This run uses the IHP SG13G2 PDK with a modified .lib file. The gates' delay, capacitance and power values were changed, so the results differ from those of the original IHP SG13G2. The other PDK files (.lef, .gds, wire RC) are unchanged.

### src/rtl/multipler_pkg.sv
// Shared types and sizing for the block-wise multiplier's partial-product accumulator.
package multipler_pkg;

    localparam int DATA_LENGTH  = 64;
    localparam int BLOCK_LENGTH = 16;
    localparam int NUM_BLOCKS   = DATA_LENGTH / BLOCK_LENGTH;
    localparam int NUM_MULS     = NUM_BLOCKS * NUM_BLOCKS;
    localparam int IDX_W        = (NUM_BLOCKS > 1) ? $clog2(NUM_BLOCKS) : 1;
    localparam int CNT_W        = $clog2(NUM_MULS) + 2;

    typedef enum logic [1:0] {
        IDLE,
        COMPUTE,
        FINISH
    } state_t;

    typedef logic [CNT_W-1:0]          counter_t;
    typedef logic [IDX_W-1:0]          idx_t;
    typedef logic [2*BLOCK_LENGTH-1:0] pp_t;
    typedef logic [2*DATA_LENGTH-1:0]  wide_t;

endpackage

### src/rtl/pp_accumulator_if.sv
// Partial-product input stream and result output stream of the accumulator.
interface pp_accumulator_if;
    import multipler_pkg::*;

    logic  pp_valid;
    logic  pp_ready;
    pp_t   pp_data;
    idx_t  pp_idx_a;
    idx_t  pp_idx_b;
    logic  result_valid;
    logic  result_ready;
    wide_t result;

    // The accumulator side: sinks partial products, sources the result.
    modport slave (
        input  pp_valid, pp_data, pp_idx_a, pp_idx_b, result_ready,
        output pp_ready, result_valid, result
    );

    modport master (
        output pp_valid, pp_data, pp_idx_a, pp_idx_b, result_ready,
        input  pp_ready, result_valid, result
    );

endinterface

### src/rtl/pp_align.sv
// Places a partial product a_blk[i]*b_blk[j] at bit offset (i+j)*BLOCK_LENGTH of the wide product.
module pp_align
    import multipler_pkg::*;
(
    input  pp_t   pp_i,
    input  idx_t  idx_a_i,
    input  idx_t  idx_b_i,
    output wide_t term_o
);

    logic [IDX_W:0] blk_sum;

    always_comb begin
        blk_sum = {1'b0, idx_a_i} + {1'b0, idx_b_i};
        term_o  = wide_t'(pp_i) << (int'(blk_sum) * BLOCK_LENGTH);
    end

endmodule

### src/rtl/pp_accumulator.sv
// Accumulates NUM_MULS shifted partial products into the full product; result on valid/ready.
// Define PP_INDEX_CHECK_EN to flag duplicate (i,j) partial products on err_o.
module pp_accumulator
    import multipler_pkg::*;
(
    input  logic              clk_i,
    input  logic              rst_i,
    input  logic              start_i,
    pp_accumulator_if.slave   bus,
    output logic              busy_o,
    output logic              err_o
);

    state_t   state_q, state_d;
    wide_t    acc_q, acc_d;
    counter_t cnt_q, cnt_d;
    wide_t    term;
    logic     pp_hs;
    logic     start_hs;

    pp_align u_align (
        .pp_i    (bus.pp_data),
        .idx_a_i (bus.pp_idx_a),
        .idx_b_i (bus.pp_idx_b),
        .term_o  (term)
    );

    assign pp_hs    = (state_q == COMPUTE) && bus.pp_valid;
    assign start_hs = (state_q == IDLE) && start_i;
    assign busy_o   = (state_q != IDLE);

    always_comb begin
        // NOTE: every signal gets a default first so no path leaves it unassigned (no latch).
        state_d          = state_q;
        acc_d            = acc_q;
        cnt_d            = cnt_q;
        bus.pp_ready     = 1'b0;
        bus.result_valid = 1'b0;
        bus.result       = '0;

        case (state_q)
            IDLE: begin
                if (start_i) begin
                    acc_d   = '0;
                    cnt_d   = '0;
                    state_d = COMPUTE;
                end
            end
            COMPUTE: begin
                bus.pp_ready = 1'b1;
                if (pp_hs) begin
                    acc_d = acc_q + term;
                    cnt_d = cnt_q + counter_t'(1);
                    if (cnt_q == counter_t'(NUM_MULS - 1)) state_d = FINISH;
                end
            end
            FINISH: begin
                bus.result_valid = 1'b1;
                bus.result       = acc_q;
                if (bus.result_ready) state_d = IDLE;
            end
            default: state_d = IDLE;
        endcase
    end

    always_ff @(posedge clk_i) begin
        // NOTE: sequential state uses non-blocking assignments so all registers update together.
        if (rst_i) begin
            state_q <= IDLE;
            acc_q   <= '0;
            cnt_q   <= '0;
        end else begin
            state_q <= state_d;
            acc_q   <= acc_d;
            cnt_q   <= cnt_d;
        end
    end

`ifdef PP_INDEX_CHECK_EN
    localparam int MAP_W = (NUM_MULS > 1) ? $clog2(NUM_MULS) : 1;

    logic [NUM_MULS-1:0] seen_q, seen_d;
    logic                err_q, err_d;
    logic [MAP_W-1:0]    map_idx;

    assign map_idx = MAP_W'(bus.pp_idx_a) * MAP_W'(NUM_BLOCKS) + MAP_W'(bus.pp_idx_b);

    // Duplicates are still accumulated; the flag is purely informational and sticky.
    always_comb begin
        seen_d = seen_q;
        err_d  = err_q;
        if (start_hs) begin
            seen_d = '0;
            err_d  = 1'b0;
        end else if (pp_hs) begin
            if (seen_q[map_idx]) err_d = 1'b1;
            seen_d[map_idx] = 1'b1;
        end
    end

    always_ff @(posedge clk_i) begin
        if (rst_i) begin
            seen_q <= '0;
            err_q  <= 1'b0;
        end else begin
            seen_q <= seen_d;
            err_q  <= err_d;
        end
    end

    assign err_o = err_q;
`else
    logic unused_start_hs;
    assign unused_start_hs = start_hs;
    assign err_o           = 1'b0;
`endif

endmodule

### src/flat_wrapper.sv
// flat-port wrapper written by rule: the top's interface ports become plain ports
module pp_accumulator_flat import multipler_pkg::*;
  (clk_i, rst_i, start_i, busy_o, err_o, bus_pp_valid, bus_pp_data, bus_pp_idx_a, bus_pp_idx_b, bus_result_ready, bus_pp_ready, bus_result_valid, bus_result);
  pp_accumulator_if bus_i ();
  input  logic clk_i;
  input  logic rst_i;
  input  logic start_i;
  output logic busy_o;
  output logic err_o;
  input wire logic [$bits(bus_i.pp_valid)-1:0] bus_pp_valid;
  input wire logic [$bits(bus_i.pp_data)-1:0] bus_pp_data;
  input wire logic [$bits(bus_i.pp_idx_a)-1:0] bus_pp_idx_a;
  input wire logic [$bits(bus_i.pp_idx_b)-1:0] bus_pp_idx_b;
  input wire logic [$bits(bus_i.result_ready)-1:0] bus_result_ready;
  output wire logic [$bits(bus_i.pp_ready)-1:0] bus_pp_ready;
  output wire logic [$bits(bus_i.result_valid)-1:0] bus_result_valid;
  output wire logic [$bits(bus_i.result)-1:0] bus_result;
  assign bus_i.pp_valid = bus_pp_valid;
  assign bus_i.pp_data = bus_pp_data;
  assign bus_i.pp_idx_a = bus_pp_idx_a;
  assign bus_i.pp_idx_b = bus_pp_idx_b;
  assign bus_i.result_ready = bus_result_ready;
  assign bus_pp_ready = bus_i.pp_ready;
  assign bus_result_valid = bus_i.result_valid;
  assign bus_result = bus_i.result;
  pp_accumulator u_core (.clk_i(clk_i), .rst_i(rst_i), .start_i(start_i), .bus(bus_i), .busy_o(busy_o), .err_o(err_o));
endmodule
### config.mk
export PLATFORM = ihp-sg13g2
export DESIGN_NAME = pp_accumulator_flat
export DESIGN_NICKNAME = d
export VERILOG_FILES = /design/src/rtl/multipler_pkg.sv /design/src/rtl/pp_accumulator_if.sv /design/src/rtl/pp_align.sv /design/src/rtl/pp_accumulator.sv /design/src/flat_wrapper.sv
export SDC_FILE = /design/constraint.sdc
export NUM_CORES = 1
export LEC_CHECK = 0
export ABC_AREA = 0
export BUFFER_PORTS_ARGS = -buffer_cell sg13g2_buf_2
export CAP_MARGIN = 10
export CORE_MARGIN = 17
export CORE_UTILIZATION = 30
export CTS_CLUSTER_DIAMETER = 150
export DETAILED_ROUTE_END_ITERATION = 8
export LIB_FILES = /design/modified/sg13g2_stdcell_typ_1p20V_25C.lib
export PLACE_DENSITY_LB_ADDON = 0.3
export SLEW_MARGIN = 20
export SYNTH_ARGS = -nofsm -noshare
export SYNTH_HDL_FRONTEND = slang
export SYNTH_SLANG_ARGS = --single-unit
### constraint.sdc
create_clock -name clk_i -period 4.35 [get_ports clk_i]
set_input_delay 0.87 -clock clk_i [delete_from_list [all_inputs] [get_ports clk_i]]
set_output_delay 0.87 -clock clk_i [all_outputs]
set_load 0.02 [all_outputs]
### ihp-sg13g2_excerpts/config.mk
# Excerpt of ihp-sg13g2/config.mk
# A value set with ?= is a default, which the design's own settings replace.
export DONT_USE_CELLS += \
sg13g2_lgcp_1 \
sg13g2_sighold \
sg13g2_slgcp_1 \
sg13g2_dfrbp_2
export IO_PLACER_V ?= Metal2
export IO_PLACER_H ?= Metal3
export MIN_ROUTING_LAYER    ?= Metal2
export MAX_ROUTING_LAYER    ?= Metal5
### ihp-sg13g2_excerpts/tech.lef
# Excerpt of ihp-sg13g2/lef/sg13g2_tech.lef
LAYER Metal2
  TYPE ROUTING ;
  DIRECTION VERTICAL ;
  PITCH 0.48 ;
  WIDTH 0.20 ;
END Metal2
LAYER Metal3
  TYPE ROUTING ;
  DIRECTION HORIZONTAL ;
  PITCH 0.42 ;
  WIDTH 0.20 ;
END Metal3
LAYER Metal4
  TYPE ROUTING ;
  DIRECTION VERTICAL ;
  PITCH 0.48 ;
  WIDTH 0.20 ;
END Metal4
LAYER Metal5
  TYPE ROUTING ;
  DIRECTION HORIZONTAL ;
  PITCH 0.42 ;
  WIDTH 0.20 ;
END Metal5
# Excerpt of ihp-sg13g2/lef/sg13g2_stdcell.lef
SITE CoreSite
  CLASS CORE ;
  SIZE 0.48 BY 3.78 ;
END CoreSite
### ihp-sg13g2_excerpts/setRC.tcl
# Excerpt of ihp-sg13g2/setRC.tcl
# Resistance in kohm and capacitance in pF, per um of wire. Final timing uses extracted values instead.
set_layer_rc -layer Metal2 -resistance 2.53519E-03 -capacitance 1.69121E-04
set_layer_rc -layer Metal3 -resistance 1.54329E-03 -capacitance 1.82832E-04
set_layer_rc -layer Metal4 -resistance 6.31424E-04 -capacitance 1.66454E-04
set_layer_rc -layer Metal5 -resistance 6.84051E-04 -capacitance 8.57431E-05
set_wire_rc -signal -resistance 2.07259E-03 -capacitance 1.73072E-04
set_wire_rc -clock -resistance 2.48603E-03 -capacitance 1.44812E-04
### ihp-sg13g2_excerpts/modified/cells.lib
/* modified .lib (not the original values) */
/* An excerpt, not the whole library; the values are the modified ones that the flow read. It holds,
   for a selection of cell families, the type with the most total area after synthesis of run 1.
   Some cells of the worst setup path after layout of run 1 are included. Delay tables are given for
   some arcs of that path, cut to the rows and columns near its slews and loads. Of an arc's
   conditions, only those that set its delay on the path are kept. The other tables are samples, cut
   to their first index points. Everything else is left out. */
/* /design/modified/sg13g2_stdcell_typ_1p20V_25C.lib (modified) */
library (sg13g2_stdcell_typ_1p20V_25C) {
  delay_model : table_lookup;
  capacitive_load_unit (1,pf);
  leakage_power_unit : "1pW";
  time_unit : "1ns";
  voltage_unit : "1V";
  input_threshold_pct_fall : 50;
  input_threshold_pct_rise : 50;
  nom_voltage : 1.2;
  output_threshold_pct_fall : 50;
  output_threshold_pct_rise : 50;
  slew_lower_threshold_pct_fall : 20;
  slew_lower_threshold_pct_rise : 20;
  slew_upper_threshold_pct_fall : 80;
  slew_upper_threshold_pct_rise : 80;
  power_lut_template (POWER_7x7ds1) {
    variable_1 : input_transition_time;
    variable_2 : total_output_net_capacitance;
  }
  lu_table_template (TIMING_DELAY_7x7ds1) {
    variable_1 : input_net_transition;
    variable_2 : total_output_net_capacitance;
  }
  power_lut_template (passive_POWER_7x1ds1) {
    variable_1 : input_transition_time;
  }
  cell (sg13g2_a221oi_1) {
    area : 14.5152;
    pin (Y) {
      direction : "output";
      function : "!((A1*A2)+(B1*B2)+C1)";
      timing () {
        related_pin : "C1";
        timing_sense : negative_unate;
        timing_type : combinational;
        when : "(!A1 * !A2 * B1 * !B2)";
        cell_fall (TIMING_DELAY_7x7ds1) {
          index_1 ("0.0966, 0.174");
          index_2 ("0.001, 0.0234");
          values ( \
            "0.0537634, 0.131869", \
            "0.0682586, 0.169431" \
          );
        }
      }
    }
    pin (A1) {
      direction : "input";
      capacitance : 0.00290722;
    }
    pin (A2) {
      direction : "input";
      capacitance : 0.00294242;
    }
    pin (B1) {
      direction : "input";
      capacitance : 0.00286604;
    }
    pin (B2) {
      direction : "input";
      capacitance : 0.00296018;
    }
    pin (C1) {
      direction : "input";
      capacitance : 0.00279878;
    }
  }
  cell (sg13g2_a22oi_1) {
    area : 10.8486;
    cell_leakage_power : 298.56;
    pin (Y) {
      direction : "output";
      function : "!((A1*A2)+(B1*B2))";
    }
    pin (A1) {
      direction : "input";
      capacitance : 0.00304154;
    }
    pin (A2) {
      direction : "input";
      capacitance : 0.00303378;
    }
    pin (B1) {
      direction : "input";
      capacitance : 0.00297711;
    }
    pin (B2) {
      direction : "input";
      capacitance : 0.00295508;
    }
  }
  cell (sg13g2_and2_1) {
    area : 9.072;
    cell_leakage_power : 195.406;
    pin (X) {
      direction : "output";
      function : "(A*B)";
    }
    pin (A) {
      direction : "input";
      capacitance : 0.00216118;
    }
    pin (B) {
      direction : "input";
      capacitance : 0.0021557;
    }
  }
  cell (sg13g2_and3_1) {
    area : 12.7008;
    pin (X) {
      direction : "output";
      function : "(A*B*C)";
      timing () {
        related_pin : "C";
        timing_sense : positive_unate;
        timing_type : combinational;
        cell_fall (TIMING_DELAY_7x7ds1) {
          index_1 ("0.0186, 0.0966, 0.174");
          index_2 ("0.001, 0.0234");
          values ( \
            "0.0594473, 0.109915", \
            "0.0925343, 0.14362", \
            "0.114958, 0.167225" \
          );
        }
      }
    }
    pin (A) {
      direction : "input";
      capacitance : 0.00215536;
    }
    pin (B) {
      direction : "input";
      capacitance : 0.00213725;
    }
    pin (C) {
      direction : "input";
      capacitance : 0.00214411;
    }
  }
  cell (sg13g2_buf_1) {
    area : 7.2576;
    cell_leakage_power : 286.824;
    pin (X) {
      direction : "output";
      function : "A";
    }
    pin (A) {
      direction : "input";
      capacitance : 0.00183335;
    }
  }
  cell (sg13g2_buf_2) {
    area : 9.072;
    pin (X) {
      direction : "output";
      function : "A";
      timing () {
        related_pin : "A";
        timing_sense : positive_unate;
        timing_type : combinational;
        cell_fall (TIMING_DELAY_7x7ds1) {
          index_1 ("0.0186, 0.0966, 0.174");
          index_2 ("0.001, 0.0468, 0.078");
          values ( \
            "0.0616582, 0.123794, 0.159283", \
            "0.098302, 0.16175, 0.197326", \
            "0.122394, 0.187766, 0.223496" \
          );
        }
      }
    }
    pin (A) {
      direction : "input";
      capacitance : 0.0021216;
    }
  }
  cell (sg13g2_dfrbpq_1) {
    area : 48.9888;
    cell_leakage_power : 913.824;
    pin (Q) {
      direction : "output";
      function : "IQ";
      timing () {
        related_pin : "CLK";
        timing_sense : non_unate;
        timing_type : rising_edge;
        cell_rise (TIMING_DELAY_7x7ds1) {
          index_1 ("0.0186, 0.0966, 0.174");
          index_2 ("0.001, 0.0234");
          values ( \
            "0.135991, 0.192754", \
            "0.168678, 0.225941", \
            "0.19101, 0.248168" \
          );
        }
      }
    }
    pin (CLK) {
      direction : "input";
      capacitance : 0.00207726;
      internal_power () {
        rise_power (passive_POWER_7x1ds1) {
          index_1 ("0.0186, 0.0966, 0.174");
          values ( \
            "0.010384, 0.0100209, 0.0100457" \
          );
        }
      }
    }
    pin (D) {
      direction : "input";
      capacitance : 0.00106471;
    }
    pin (RESET_B) {
      direction : "input";
      capacitance : 0.00381499;
    }
    ff (IQ,IQN) {
      clear : "RESET_B'";
      clocked_on : "CLK";
      next_state : "D";
    }
  }
  cell (sg13g2_inv_1) {
    area : 5.4432;
    cell_leakage_power : 100.805;
    pin (Y) {
      direction : "output";
      function : "!(A)";
      timing () {
        related_pin : "A";
        timing_sense : negative_unate;
        timing_type : combinational;
        cell_rise (TIMING_DELAY_7x7ds1) {
          index_1 ("0.0186, 0.0966, 0.174");
          index_2 ("0.001, 0.0234, 0.039");
          values ( \
            "0.0269398, 0.111215, 0.167859", \
            "0.0521818, 0.166866, 0.225768", \
            "0.0647917, 0.210949, 0.27672" \
          );
        }
      }
    }
    pin (A) {
      direction : "input";
      capacitance : 0.0029248;
    }
  }
  cell (sg13g2_mux2_1) {
    area : 18.144;
    cell_leakage_power : 672.505;
    pin (X) {
      direction : "output";
      function : "(!S*A0)+(S*A1)";
      timing () {
        related_pin : "A0";
        timing_sense : positive_unate;
        timing_type : combinational;
        cell_rise (TIMING_DELAY_7x7ds1) {
          index_1 ("0.0186, 0.0966, 0.174");
          index_2 ("0.001, 0.0234, 0.039");
          values ( \
            "0.0575442, 0.108982, 0.141314", \
            "0.0834113, 0.135091, 0.167494", \
            "0.101014, 0.153344, 0.185851" \
          );
        }
      }
    }
    pin (A0) {
      direction : "input";
      capacitance : 0.00222444;
    }
    pin (A1) {
      direction : "input";
      capacitance : 0.00230769;
    }
    pin (S) {
      direction : "input";
      capacitance : 0.00404025;
    }
  }
  cell (sg13g2_nand2_1) {
    area : 7.2576;
    cell_leakage_power : 211.239;
    pin (Y) {
      direction : "output";
      function : "!(A*B)";
    }
    pin (A) {
      direction : "input";
      capacitance : 0.0026262;
    }
    pin (B) {
      direction : "input";
      capacitance : 0.00271009;
    }
  }
  cell (sg13g2_nand2_2) {
    area : 10.8864;
    pin (Y) {
      direction : "output";
      function : "!(A*B)";
      timing () {
        related_pin : "A";
        timing_sense : negative_unate;
        timing_type : combinational;
        cell_fall (TIMING_DELAY_7x7ds1) {
          index_1 ("0.0186, 0.0966");
          index_2 ("0.0468, 0.078");
          values ( \
            "0.116923, 0.177436", \
            "0.154595, 0.215844" \
          );
        }
      }
    }
    pin (A) {
      direction : "input";
      capacitance : 0.00508837;
    }
    pin (B) {
      direction : "input";
      capacitance : 0.00519895;
    }
  }
  cell (sg13g2_nor2_1) {
    area : 7.2576;
    cell_leakage_power : 169.993;
    pin (Y) {
      direction : "output";
      function : "!(A+B)";
      internal_power () {
        related_pin : "B";
        rise_power (POWER_7x7ds1) {
          index_1 ("0.0186, 0.0966");
          index_2 ("0.001, 0.0234");
          values ( \
            "0.00218997, 0.00259958", \
            "0.00210819, 0.00235125" \
          );
        }
      }
    }
    pin (A) {
      direction : "input";
      capacitance : 0.00319271;
    }
    pin (B) {
      direction : "input";
      capacitance : 0.00306501;
    }
  }
  cell (sg13g2_nor4_1) {
    area : 10.8864;
    pin (Y) {
      direction : "output";
      function : "!(A+B+C+D)";
      timing () {
        related_pin : "C";
        timing_sense : negative_unate;
        timing_type : combinational;
        cell_rise (TIMING_DELAY_7x7ds1) {
          index_1 ("0.0186, 0.0966");
          index_2 ("0.001, 0.0234");
          values ( \
            "0.104466, 0.390066", \
            "0.130076, 0.417714" \
          );
        }
      }
    }
    pin (A) {
      direction : "input";
      capacitance : 0.00313609;
    }
    pin (B) {
      direction : "input";
      capacitance : 0.00315315;
    }
    pin (C) {
      direction : "input";
      capacitance : 0.00312095;
    }
    pin (D) {
      direction : "input";
      capacitance : 0.00297422;
    }
  }
  cell (sg13g2_o21ai_1) {
    area : 9.072;
    cell_leakage_power : 176.03;
    pin (Y) {
      direction : "output";
      function : "!((A1+A2)*B1)";
      timing () {
        related_pin : "A2";
        timing_sense : negative_unate;
        timing_type : combinational;
        cell_rise (TIMING_DELAY_7x7ds1) {
          index_1 ("0.0186, 0.0966");
          index_2 ("0.001, 0.0234");
          values ( \
            "0.0602383, 0.222855", \
            "0.0905343, 0.259552" \
          );
        }
      }
      internal_power () {
        related_pin : "B1";
        rise_power (POWER_7x7ds1) {
          index_1 ("0.0186, 0.0966, 0.174");
          index_2 ("0.001, 0.0234, 0.039");
          values ( \
            "0.00172614, 0.00224959, 0.00224182", \
            "0.00156982, 0.00200902, 0.00204874", \
            "0.00172095, 0.00186158, 0.00200056" \
          );
        }
      }
    }
    pin (A1) {
      direction : "input";
      capacitance : 0.00266352;
    }
    pin (A2) {
      direction : "input";
      capacitance : 0.00263907;
    }
    pin (B1) {
      direction : "input";
      capacitance : 0.00253561;
    }
  }
  cell (sg13g2_or2_1) {
    area : 9.072;
    cell_leakage_power : 268.854;
    pin (X) {
      direction : "output";
      function : "(A+B)";
    }
    pin (A) {
      direction : "input";
      capacitance : 0.00209844;
    }
    pin (B) {
      direction : "input";
      capacitance : 0.00195255;
    }
  }
  cell (sg13g2_or3_1) {
    area : 12.7008;
    pin (X) {
      direction : "output";
      function : "(A+B+C)";
      timing () {
        related_pin : "A";
        timing_sense : positive_unate;
        timing_type : combinational;
        cell_fall (TIMING_DELAY_7x7ds1) {
          index_1 ("0.0186, 0.0966");
          index_2 ("0.001, 0.0234");
          values ( \
            "0.179503, 0.280677", \
            "0.215964, 0.317347" \
          );
        }
      }
    }
    pin (A) {
      direction : "input";
      capacitance : 0.0022051;
    }
    pin (B) {
      direction : "input";
      capacitance : 0.00214849;
    }
    pin (C) {
      direction : "input";
      capacitance : 0.00204262;
    }
  }
  cell (sg13g2_tiehi) {
    area : 7.2576;
    cell_leakage_power : 123.1;
    pin (L_HI) {
      direction : "output";
      function : "1";
    }
  }
  cell (sg13g2_xnor2_1) {
    area : 14.5152;
    cell_leakage_power : 321.366;
    pin (Y) {
      direction : "output";
      function : "!(A^B)";
    }
    pin (A) {
      direction : "input";
      capacitance : 0.0059591;
    }
    pin (B) {
      direction : "input";
      capacitance : 0.00539361;
    }
  }
  cell (sg13g2_xor2_1) {
    area : 14.5152;
    pin (X) {
      direction : "output";
      function : "(A^B)";
      timing () {
        related_pin : "B";
        timing_sense : positive_unate;
        timing_type : combinational;
        when : "!A";
        cell_fall (TIMING_DELAY_7x7ds1) {
          index_1 ("0.0186, 0.0966, 0.174");
          index_2 ("0.001, 0.0234");
          values ( \
            "0.061533, 0.107826", \
            "0.0852553, 0.132646", \
            "0.101409, 0.149992" \
          );
        }
      }
    }
    pin (A) {
      direction : "input";
      capacitance : 0.00608999;
    }
    pin (B) {
      direction : "input";
      capacitance : 0.00544375;
    }
  }
}
Results with the modified .lib:
# Word level (Yosys, flattened, before mapping)
# Index checks and enable logic that the tools add are counted.
# W data, S select, Z words.
[totals]
regBits = 136
latchBits = 0
mem_bits_rw = 0
mem_bits_ro = 0
inputBits = 41
out_inout_bits = 132
elab_cells = 34
memories = 0
[classes]
addsub = 3
multipliers = 0
div = 0
magnitude_cmp = 0
n_eq_ne = 7
shifts = 1
mux = 14
bitwise = 0
reduce_logical = 6
[ops]
columns = ["cell", "n"]
rows = [
  ["$mux W128", 3],
  ["$pmux W128 S2", 1],
  ["$add A128 B128 Y128", 1],
  ["$shl A32 B7 Y128", 1],
  ["$mux W6", 2],
  ["$pmux W6 S2", 1],
  ["$mux W2", 4],
  ["$add A6 B1 Y6 const B", 1],
  ["$eq A6 B4 Y1 const B", 1],
  ["$ne A2 B2 Y1 const B", 3],
  ["$pmux W2 S3", 1],
  ["$reduce_and A4 Y1", 1],
  ["$reduce_bool A2 Y1", 2],
  ["$add A2 B2 Y3", 1],
  ["$reduce_and A3 Y1", 1],
  ["$eq A2 B1 Y1 const B", 1],
  ["$eq A2 B2 Y1 const B", 1],
  ["$logic_not A2 Y1", 1],
  ["$mux W1", 2],
  ["$ne A2 B1 Y1 const B", 1],
  ["$logic_and A1 B1 Y1", 1],
]

# Longest topological paths before layout
# Gate-level depths: netlist of run 1.
[depth]
depth_word = 5
ltp_mapped = 27
mapped_depth_nobuf = 17

# Cells and area by module
# A second synthesis of run 1 with hierarchy kept.
[unflattened]
cells_unflattened = 3174
hier_area_um2 = 35105.7
[modules_own_cells]
columns = ["module", "instances", "cells_each", "area_per_inst_um2", "seq_area_each_um2"]
rows = [
  ["pp_accumulator", 1, 2798, 31531.9, 6662.5],
  ["pp_align", 1, 376, 3573.8, 0.0],
]

# Worst setup path before layout of run 1
# Ideal clock, no wire load.
[synth_path]
path_type = "input to register"
start = "input bus_pp_idx_b[0]"
end = "register u_core.acc_q[120]"
setup_time_ps = 104
arrival_time_ps = 3436
required_time_ps = 4246
slack_ps = 811
stages = 21
n_path_buf = 5
path_cell_list = "buf_8 > xor2_1 > buf_8 > buf_8 > buf_8 > mux2_1 > buf_2 > a221oi_1 > or3_1 > a21oi_1 > a221oi_1 > nor4_2 > nor4_1 > a21oi_2 > a221oi_1 > o21ai_1 > and3_2 > a21oi_2 > xnor2_1 > a21o_1 > a21o_1"
[synth_via]
elab_chain_len = 5
[synth_rtl]
columns = ["item", "line", "rtl"]
rows = [
  ["from (decl)", "flat_wrapper.sv:13", "input wire logic [$bits(bus_i.pp_idx_b)-1:0] bus_pp_idx_b;"],
  ["$add A2 B2 Y3", "pp_align.sv:14", "blk_sum = {1'b0, idx_a_i} + {1'b0, idx_b_i};"],
  ["$shl A32 B7 Y128", "pp_align.sv:15", "term_o = wide_t'(pp_i) << (int'(blk_sum) * BLOCK_LENGTH);"],
  ["$add A128 B128 Y128", "pp_accumulator.sv:52", "acc_d = acc_q + term;"],
  ["$mux W128", "pp_accumulator.sv:51", "if (pp_hs) begin"],
  ["$pmux W128 S2", "pp_accumulator.sv:41", "case (state_q)"],
  ["to (signal assigned)", "pp_accumulator.sv:70", "acc_q <= '0;"],
  ["to (signal assigned)", "pp_accumulator.sv:74", "acc_q <= acc_d;"],
  ["to (decl)", "pp_accumulator.sv:15", "wide_t acc_q, acc_d;"],
]
# Every way passes these cells. The select of a mux whose other input is x is not followed.
# A chain may end at the register's enable or synchronous reset.

# Worst setup path after layout of run 1
[layout_path]
start = "input bus_pp_idx_a[0]"
end = "register u_core.acc_q[76]"
[layout_via]
elab_chain_len = 5
[layout_rtl]
columns = ["item", "line", "rtl"]
rows = [
  ["from (decl)", "flat_wrapper.sv:12", "input wire logic [$bits(bus_i.pp_idx_a)-1:0] bus_pp_idx_a;"],
  ["$add A2 B2 Y3", "pp_align.sv:14", ""],
  ["$shl A32 B7 Y128", "pp_align.sv:15", ""],
  ["$add A128 B128 Y128", "pp_accumulator.sv:52", ""],
  ["$mux W128", "pp_accumulator.sv:51", ""],
  ["$pmux W128 S2", "pp_accumulator.sv:41", ""],
]
# Every way passes these cells. The select of a mux whose other input is x is not followed.

# Use of the excerpt's cells after synthesis of run 1
[synth_cell_usage]
columns = ["cell_type", "n", "total_area_um2"]
rows = [
  ["dfrbpq_1", 136, 6662.5],
  ["o21ai_1", 458, 4155.0],
  ["nor2_1", 462, 3353.0],
  ["buf_1", 413, 2997.4],
  ["nand2_1", 348, 2525.6],
  ["and2_1", 269, 2440.4],
  ["xnor2_1", 148, 2148.2],
  ["mux2_1", 116, 2104.7],
  ["a22oi_1", 191, 2072.1],
  ["a221oi_1", 82, 1190.2],
  ["buf_2", 119, 1079.6],
  ["inv_1", 153, 832.8],
  ["or2_1", 79, 716.7],
  ["xor2_1", 41, 595.1],
  ["nor4_1", 53, 577.0],
  ["and3_1", 43, 546.1],
  ["or3_1", 18, 228.6],
  ["nand2_2", 4, 43.5],
  ["tiehi", 1, 7.3],
  ["other types (23)", 896, 9750.6],
  ["all cells", 4030, 44026.5],
]

# Slew, load and delay along the final worst setup path of run 1
# Extracted parasitics: loads include the wires, and delays are computed at the effective capacitance, not at the whole load.
[layout_launch]
path_type = "input to register"
input_arrival_ns = 0.8700
[layout_arcs]
columns = ["cell_type", "pins", "edges", "input_wire_delay_ns", "input_transition_ns", "fanout", "load_cap_pF", "cell_delay_ns", "out_arrival_ns"]
rows = [
  ["buf_2", "A->X", "fall->fall", 0.0001, 0.0001, 6, 0.0478, 0.1150, 0.9851],
  ["buf_1", "A->X", "fall->fall", 0.0018, 0.0827, 7, 0.0315, 0.1553, 1.1422],
  ["buf_1", "A->X", "fall->fall", 0.0008, 0.1045, 7, 0.0307, 0.1619, 1.3049],
  ["nand2_1", "B->Y", "fall->rise", 0.0001, 0.1021, 2, 0.0095, 0.0770, 1.3820],
  ["nand2_2", "A->Y", "rise->fall", 0.0001, 0.0627, 8, 0.0494, 0.1412, 1.5233],
  ["buf_1", "A->X", "fall->fall", 0.0034, 0.1415, 2, 0.0084, 0.1173, 1.6440],
  ["nor4_1", "C->Y", "fall->rise", 0.0001, 0.0387, 1, 0.0062, 0.1775, 1.8216],
  ["a221oi_1", "C1->Y", "rise->fall", 0.0001, 0.1731, 3, 0.0207, 0.1566, 1.9783],
  ["or2_1", "B->X", "fall->fall", 0.0001, 0.1782, 2, 0.0120, 0.2357, 2.2140],
  ["nor4_1", "B->Y", "fall->rise", 0.0001, 0.0761, 1, 0.0160, 0.3297, 2.5438],
  ["a22oi_1", "B2->Y", "rise->fall", 0.0003, 0.3368, 1, 0.0121, 0.1916, 2.7357],
  ["buf_2", "A->X", "fall->fall", 0.0002, 0.1594, 3, 0.0297, 0.1581, 2.8940],
  ["a21o_1", "A2->X", "fall->fall", 0.0010, 0.0613, 1, 0.0056, 0.1402, 3.0352],
  ["nand4_1", "C->Y", "fall->rise", 0.0001, 0.0369, 2, 0.0193, 0.0870, 3.1222],
  ["buf_1", "A->X", "rise->rise", 0.0005, 0.0950, 5, 0.0409, 0.1993, 3.3220],
  ["nand4_1", "C->Y", "rise->fall", 0.0004, 0.1736, 2, 0.0085, 0.1693, 3.4918],
  ["a21oi_1", "A1->Y", "fall->rise", 0.0001, 0.1218, 3, 0.0172, 0.1932, 3.6851],
  ["nor3_1", "C->Y", "rise->fall", 0.0003, 0.2013, 1, 0.0034, 0.0782, 3.7636],
  ["o21ai_1", "A2->Y", "fall->rise", 0.0000, 0.0603, 1, 0.0060, 0.1133, 3.8769],
  ["a21oi_1", "A2->Y", "rise->fall", 0.0001, 0.1056, 1, 0.0065, 0.1074, 3.9844],
  ["xor2_1", "B->X", "fall->fall", 0.0001, 0.0718, 2, 0.0124, 0.1015, 4.0859],
  ["and3_1", "C->X", "fall->fall", 0.0002, 0.0729, 1, 0.0029, 0.0869, 4.1729],
  ["or3_1", "A->X", "fall->fall", 0.0000, 0.0209, 1, 0.0026, 0.1880, 4.3609],
]
[layout_capture]
arrival_time_ns = 4.3609
required_time_ns = 4.5448
slack_ns = 0.1839

Results with the modified .lib:
==> flow_summary.toml, run 1 <==
[synth]
synth.avg_cell_area_um2 = 10.9
synth_comb_area_leader = "simple AND/OR/NAND/NOR gates"
yosysMostFrequentCell = "nor2_1"
synth-compound-area-share_pct = 24.4
syn_inst = 4030
netlist.top_cell.by_area = "dfrbpq_1"
synth_area_leaders = "dfrbpq_1, o21ai_1, nor2_1"
yosys-top-cells-count = "nor2_1, o21ai_1, buf_1"
yosys_warnings = 1
ys.flop_type = "dfrbpq_1"
yosys-mux-area-fraction_pct = 4.87
synth_seq_area_share_pct = 15.1
synthesis.area_um2 = 44000
synth_simple_gate_area_share_pct = 34.8
synth_xor_xnor_area_share_pct = 6.23
ys_ff_latch = 136
yosys.cell_types.count = 42
netlist.area_leader.share_pct = 15.1

[timing]
drv_fanout = 1
tightest_slew_ns = 0.549
clock.fmax_mhz = 240
setup-violations-final = 0
slew_violations = 0
relSlewSlack_pct = 78.1
finalHoldViolCount = 0
grt_setup_unrepaired = "false"
holdWs_ns = 0.275
skew_ns = 0.0336
totalNegativeSetupSlack_ns = 0
period_minus_slack_ns = 4.17
finalCritPeriodShare_pct = 95.8

[detailed_routing]
vias = 29175
wirelength_um = 145000
routed_via_density = 6.65
final_antenna_net_count = 0
drc = 0
drtIter0Drc = 2162
firstDrtPassIters = 5
avgRoutedWirePerCell_um = 33.1

[critical_path]
crit_end = "u_core.acc_q[76]$_SDFFE_PP0P_"
worstReg2RegStart = "u_core.acc_q[23]$_SDFFE_PP0P_"
reg2reg_depth = 20
max_stage_delay_ns = 0.33
r2r_slack_ns = 0.97
crit_start = "bus_pp_idx_a[0]"
cp.required_ns = 4.54
crit_top_cell = "buf_1"
worst-setup-path-type = "in2reg"
endpoint_kind = "register"
critPathMaxFanout = 8
slowest_stage = "nor4_1"
start_kind = "input port"
path_cells = "buf_2 -> buf_1 -> buf_1 -> nand2_1 -> nand2_2 -> buf_1 -> nor4_1 -> a221oi_1 -> or2_1 -> nor4_1 -> a22oi_1 -> buf_2 -> a21o_1 -> nand4_1 -> buf_1 -> nand4_1 -> a21oi_1 -> nor3_1 -> o21ai_1 -> a21oi_1 -> xor2_1 -> and3_1 -> or3_1"
crit_arrival_ns = 4.36
r2r-end = "u_core.acc_q[76]$_SDFFE_PP0P_"

[cells_and_area]
stdcell_count = 4386
regArea_um2 = 6660
diodes = 0
syn_to_final_growth_pct = 8.48
fin_util_pct = 33.0
drive_above_1_share_pct = 7.07
layout.nets = 4421
nFillCells = 10091
final_area_um2 = 47800
multi_input_area_um2 = 31000

[die]
die_area_um2 = 174000
num_rows = 100
ios = 173
die_h_um = 417
tap_cells = 0
initial_core_util_pct = 30.5
core_um2 = 145000
die_x_um = 417

[clock_tree]
clk_latency_ns = 0.32
clock_sinks = 136
cts_tree = "done"
cts_made_buffers = 49
cts_resized = 0
cts.clk_slew.worst_paths_ns = 0.02
cts-root-buf = "buf_16"
cts_setup_buffers = 0
ctsHoldBuffers = 0
cts_buffer_depth = 3
cts_htree_levels = 5

[min_path]
hp-class = "reg2reg"

[status]
status = "finished, violations left"
violations = "fanout limit"

[power_and_ir_drop]
p_leak_nw = 13100
peakVddDrop_v = 0.00767
p_per_area_nw_per_um2 = 104

[global_route]
antenna_found_initial = 1
grt_pass1_vias = 27474
grt_pass1_wl_um = 208000
grt_start_max_net_pins = 17
grt-ovfl-total = 0
grt_usage_pct = 10.5

[place]
place_area_um2 = 45500
place_inst = 4329
routabilityCongestion = 0.564
port_buffers = 171
hpwl_um = 124000

[flow_run]
cap_violations = 0
==> worst min path at each step <==
stage	startpoint	cells after the start	endpoint	slack [ns]
3_5_place_dp	u_core.cnt_q[5]$_SDFFE_PP0P_	2	u_core.cnt_q[5]$_SDFFE_PP0P_	0.27
3_3_place_gp	u_core.acc_q[91]$_SDFFE_PP0P_	2	u_core.acc_q[91]$_SDFFE_PP0P_	0.26
4_1_cts	u_core.cnt_q[5]$_SDFFE_PP0P_	2	u_core.cnt_q[5]$_SDFFE_PP0P_	0.28
6_report	u_core.cnt_q[5]$_SDFFE_PP0P_	2	u_core.cnt_q[5]$_SDFFE_PP0P_	0.28
2_1_floorplan	u_core.cnt_q[5]$_SDFFE_PP0P_	2	u_core.cnt_q[5]$_SDFFE_PP0P_	0.25
5_1_grt	u_core.acc_q[89]$_SDFFE_PP0P_	2	u_core.acc_q[89]$_SDFFE_PP0P_	0.29
==> flip-flops by register name, summed over array words and instances, names as in the netlist <==
register and cells:
u_core.acc_q 128, u_core.cnt_q 6, u_core.state_q 2
==> through the flow <==
stage                     total power, mW  worst slack [ns]
after floorplan                      2.54             0.811
after global placement               2.80          -0.00467
after detailed placement             2.81           -0.0116
after CTS                            4.94             0.401
after global routing                 5.14            0.0975
final                                4.96             0.184
==> cell type report <==
cell class                 instances  area share [%]
clock buffer                      57            4.80
inverter                         154            1.77
multi-input combinational       3133            64.9
sequential                       136            13.9
tie                              137            2.08
timing repair buffer             769            12.5
==> power by group <==
part           switching [mW]  internal (mW)  total [mW]
Combinational           0.718          0.453        1.17
Clock                   0.549           1.56        2.12
Sequential             0.0296           1.63        1.66
Total                    1.30           3.65        4.96
==> kinds of logic after synthesis <==
group | Yosys count
and+or+nand+nor | 1770
AOI/OAI and AO/OA | 1057
buffers and inverters | 759
xor gates and xnor gates | 189
DFF | 136
muxes | 117
other | 2
==> cells in the final DEF (no fill, tap or decap), types with 2 or more instances in the layout <==
cell,n
a21oi_1,225
xnor2_1,148
nand2_2,4
nor4_2,7
nor3_1,131
xor2_1,41
nand4_1,39
a221oi_1,82
mux2_1,116
buf_16,49
and4_1,15
tiehi,136
inv_1,153
buf_1,546
nor2_1,462
a21o_2,2
or4_1,10
nor3_2,5
nor2b_1,66
and3_1,43
nor2_2,4
a21oi_2,5
nand3_1,124
nor4_1,53
buf_2,231
or2_1,79
dfrbpq_1,136
nand3b_1,22
o21ai_1,458
nand2b_1,69
a22oi_1,191
or3_1,18
nand2_1,348
a21o_1,94
and2_1,269
==> worst max-delay path: cells and delay by family <==
kind	cells	cell delay, ns
buffers and inverters	6	0.92
AO/OA/AOI/OAI	6	0.90
AND/OR/NAND/NOR	10	1.59
XOR/XNOR	1	0.10
==> metal layers <==
layer	track usage [%]	routed length [µm]
Metal4	0.496	10000
Metal2	23.9	65700
Metal5	0	288
Metal3	18.3	68900
Power figures use the tool's default switching activity.
==> run 2: changes to the inputs <==
==> constraint.sdc (replaced) <==
create_clock -name clk_i -period 4.5 [get_ports clk_i]
set_input_delay 0.9 -clock clk_i [delete_from_list [all_inputs] [get_ports clk_i]]
set_output_delay 0.9 -clock clk_i [all_outputs]
set_load 0.02 [all_outputs]
Results with the modified .lib:
==> flow_summary.toml, run 2 (synthesis results as in run 1) <==
[timing]
finalCritPeriodShare_pct = 93.3
setup-violations-final = 0
relSlewSlack_pct = 63.9
finalHoldViolCount = 0
slew_violations = 0
period_minus_slack_ns = 4.20
timing.final.ws_setup_ns = 0.300
totalNegativeSetupSlack_ns = 0
skew_ns = 0.0401
drv_fanout = 1
tightest_slew_ns = 0.906
clock.fmax_mhz = 238
grt_setup_unrepaired = "false"

[cells_and_area]
drive_above_1_share_pct = 6.69
syn_to_final_growth_pct = 6.85
layout.nets = 4328
diodes = 0
regArea_um2 = 6660
regMostFlops = "u_core.acc_q"
final_area_um2 = 47100
mostFrequentLayoutCells = "buf_1, nor2_1, o21ai_1, nand2_1, and2_1"
top_regs = "u_core.acc_q x128, u_core.cnt_q x6, u_core.state_q x2"
fin_util_pct = 32.5
largest_reg_flops = 128
layout_commonest_cell = "buf_1"
multi_input_area_um2 = 31000
nFillCells = 10104

[global_route]
grt_usage_pct = 10.5
grt-ovfl-total = 0
grt_pass1_wl_um = 207000
grt_start_max_net_pins = 17
grt_pass1_vias = 27114
antenna_found_initial = 0

[die]
die_area_um2 = 174000
num_rows = 100
initial_core_util_pct = 30.5
die_x_um = 417
tap_cells = 0
ios = 173
core_um2 = 145000
die_h_um = 417

[detailed_routing]
drtIter0Drc = 2190
drc = 0
final_antenna_net_count = 0
wirelength_um = 145000
firstDrtPassIters = 5
vias = 28809
avgRoutedWirePerCell_um = 33.9
routed_via_density = 6.71

[critical_path]
path_cells = "buf_2 -> xor2_1 -> buf_1 -> buf_1 -> mux2_1 -> buf_1 -> nor3_1 -> a22oi_1 -> o21ai_1 -> nand2_1 -> o21ai_1 -> nor4_1 -> nor4_2 -> a21o_1 -> a21o_1 -> a21oi_1 -> o21ai_1 -> xnor2_1 -> a21o_1 -> and3_1"
crit_arrival_ns = 4.41
r2r-end = "u_core.acc_q[107]$_SDFFE_PP0P_"
r2r_slack_ns = 1.28
worstReg2RegStart = "u_core.acc_q[1]$_SDFFE_PP0P_"
critPathMaxFanout = 8
cp.required_ns = 4.71
worst-setup-path-type = "in2reg"
max_stage_delay_ns = 0.31
reg2reg_depth = 16
slowest_stage = "nor4_2"
endpoint_kind = "register"
start_kind = "input port"

[min_path]
min_to = "u_core.acc_q[91]$_SDFFE_PP0P_"
hp-class = "reg2reg"
hold_depth = 2
min-delay-start = "u_core.acc_q[91]$_SDFFE_PP0P_"

[clock_tree]
cts_setup_buffers = 0
cts_tree = "done"
cts_resized = 0
clk_latency_ns = 0.32
cts-root-buf = "buf_16"
ctsHoldBuffers = 0
cts_buffer_depth = 3
cts_made_buffers = 49
clock_sinks = 136
cts_htree_levels = 5
cts.clk_slew.worst_paths_ns = 0.02

[place]
place_area_um2 = 44800
port_buffers = 171
hpwl_um = 123000
place_ws_ns = 0.0469
routabilityCongestion = 0.544

[status]
status = "finished, violations left"
violations = "fanout limit"

[power_and_ir_drop]
p_per_area_nw_per_um2 = 102
peakVddDrop_v = 0.00351
p_leak_nw = 13200
power_mw = 4.79

[flow_run]
cap_violations = 0
[run 2: through the flow]
stage / hold WS (ns) / instances
floorplan: 0.251 / 4165
global placement: 0.268 / 4236
detailed placement: 0.268 / 4236
CTS: 0.274 / 4293
global route: 0.294 / 4293
finish: 0.272 / 4293
[run 2: report_power, final]
group          switching [mW]  internal (mW)
Sequential             0.0281           1.58
Combinational           0.694          0.426
Clock                   0.540           1.51
[run 2: area by class of cell]
class,instances,share of cell area [%]
multi-input cells,3133,65.9
flip-flops and latches,136,14.2
repair buffers,676,11.2
clock buffers,57,4.88
tie cells,137,2.11
inverters,154,1.79
[run 2: critical path: cells and delay by family]
family | cells | cell delay (ns)
buffers and inverters | 4 | 0.68
muxes | 1 | 0.21
xor gates and xnor gates | 2 | 0.27
and+or+nand+nor | 5 | 0.82
AOI/OAI and AO/OA | 8 | 1.52
[run 2: worst max path at each step]
stage | from | to | slack, ns | cells after the start
after global placement | bus_pp_idx_a[0] | u_core.acc_q[120]$_SDFFE_PP0P_ | 0.13 | 22
after floorplan | bus_pp_idx_b[0] | u_core.acc_q[120]$_SDFFE_PP0P_ | 0.93 | 21
after CTS | bus_pp_idx_a[0] | u_core.acc_q[127]$_SDFFE_PP0P_ | 0.42 | 21
after global routing | bus_pp_idx_b[0] | u_core.acc_q[95]$_SDFFE_PP0P_ | 0.07 | 20
final | bus_pp_idx_b[0] | u_core.acc_q[107]$_SDFFE_PP0P_ | 0.30 | 20
after detailed placement | bus_pp_idx_a[0] | u_core.acc_q[127]$_SDFFE_PP0P_ | 0.05 | 21
[run 2: layer usage]
metal   global-route usage (%)  routed length, µm  up-vias
Metal1                       -                  -    14083
Metal2                    23.6              65600    13365
Metal3                    18.5              69800     1315
Metal5                  0.0901                646        -
Metal4                   0.342               9450       46
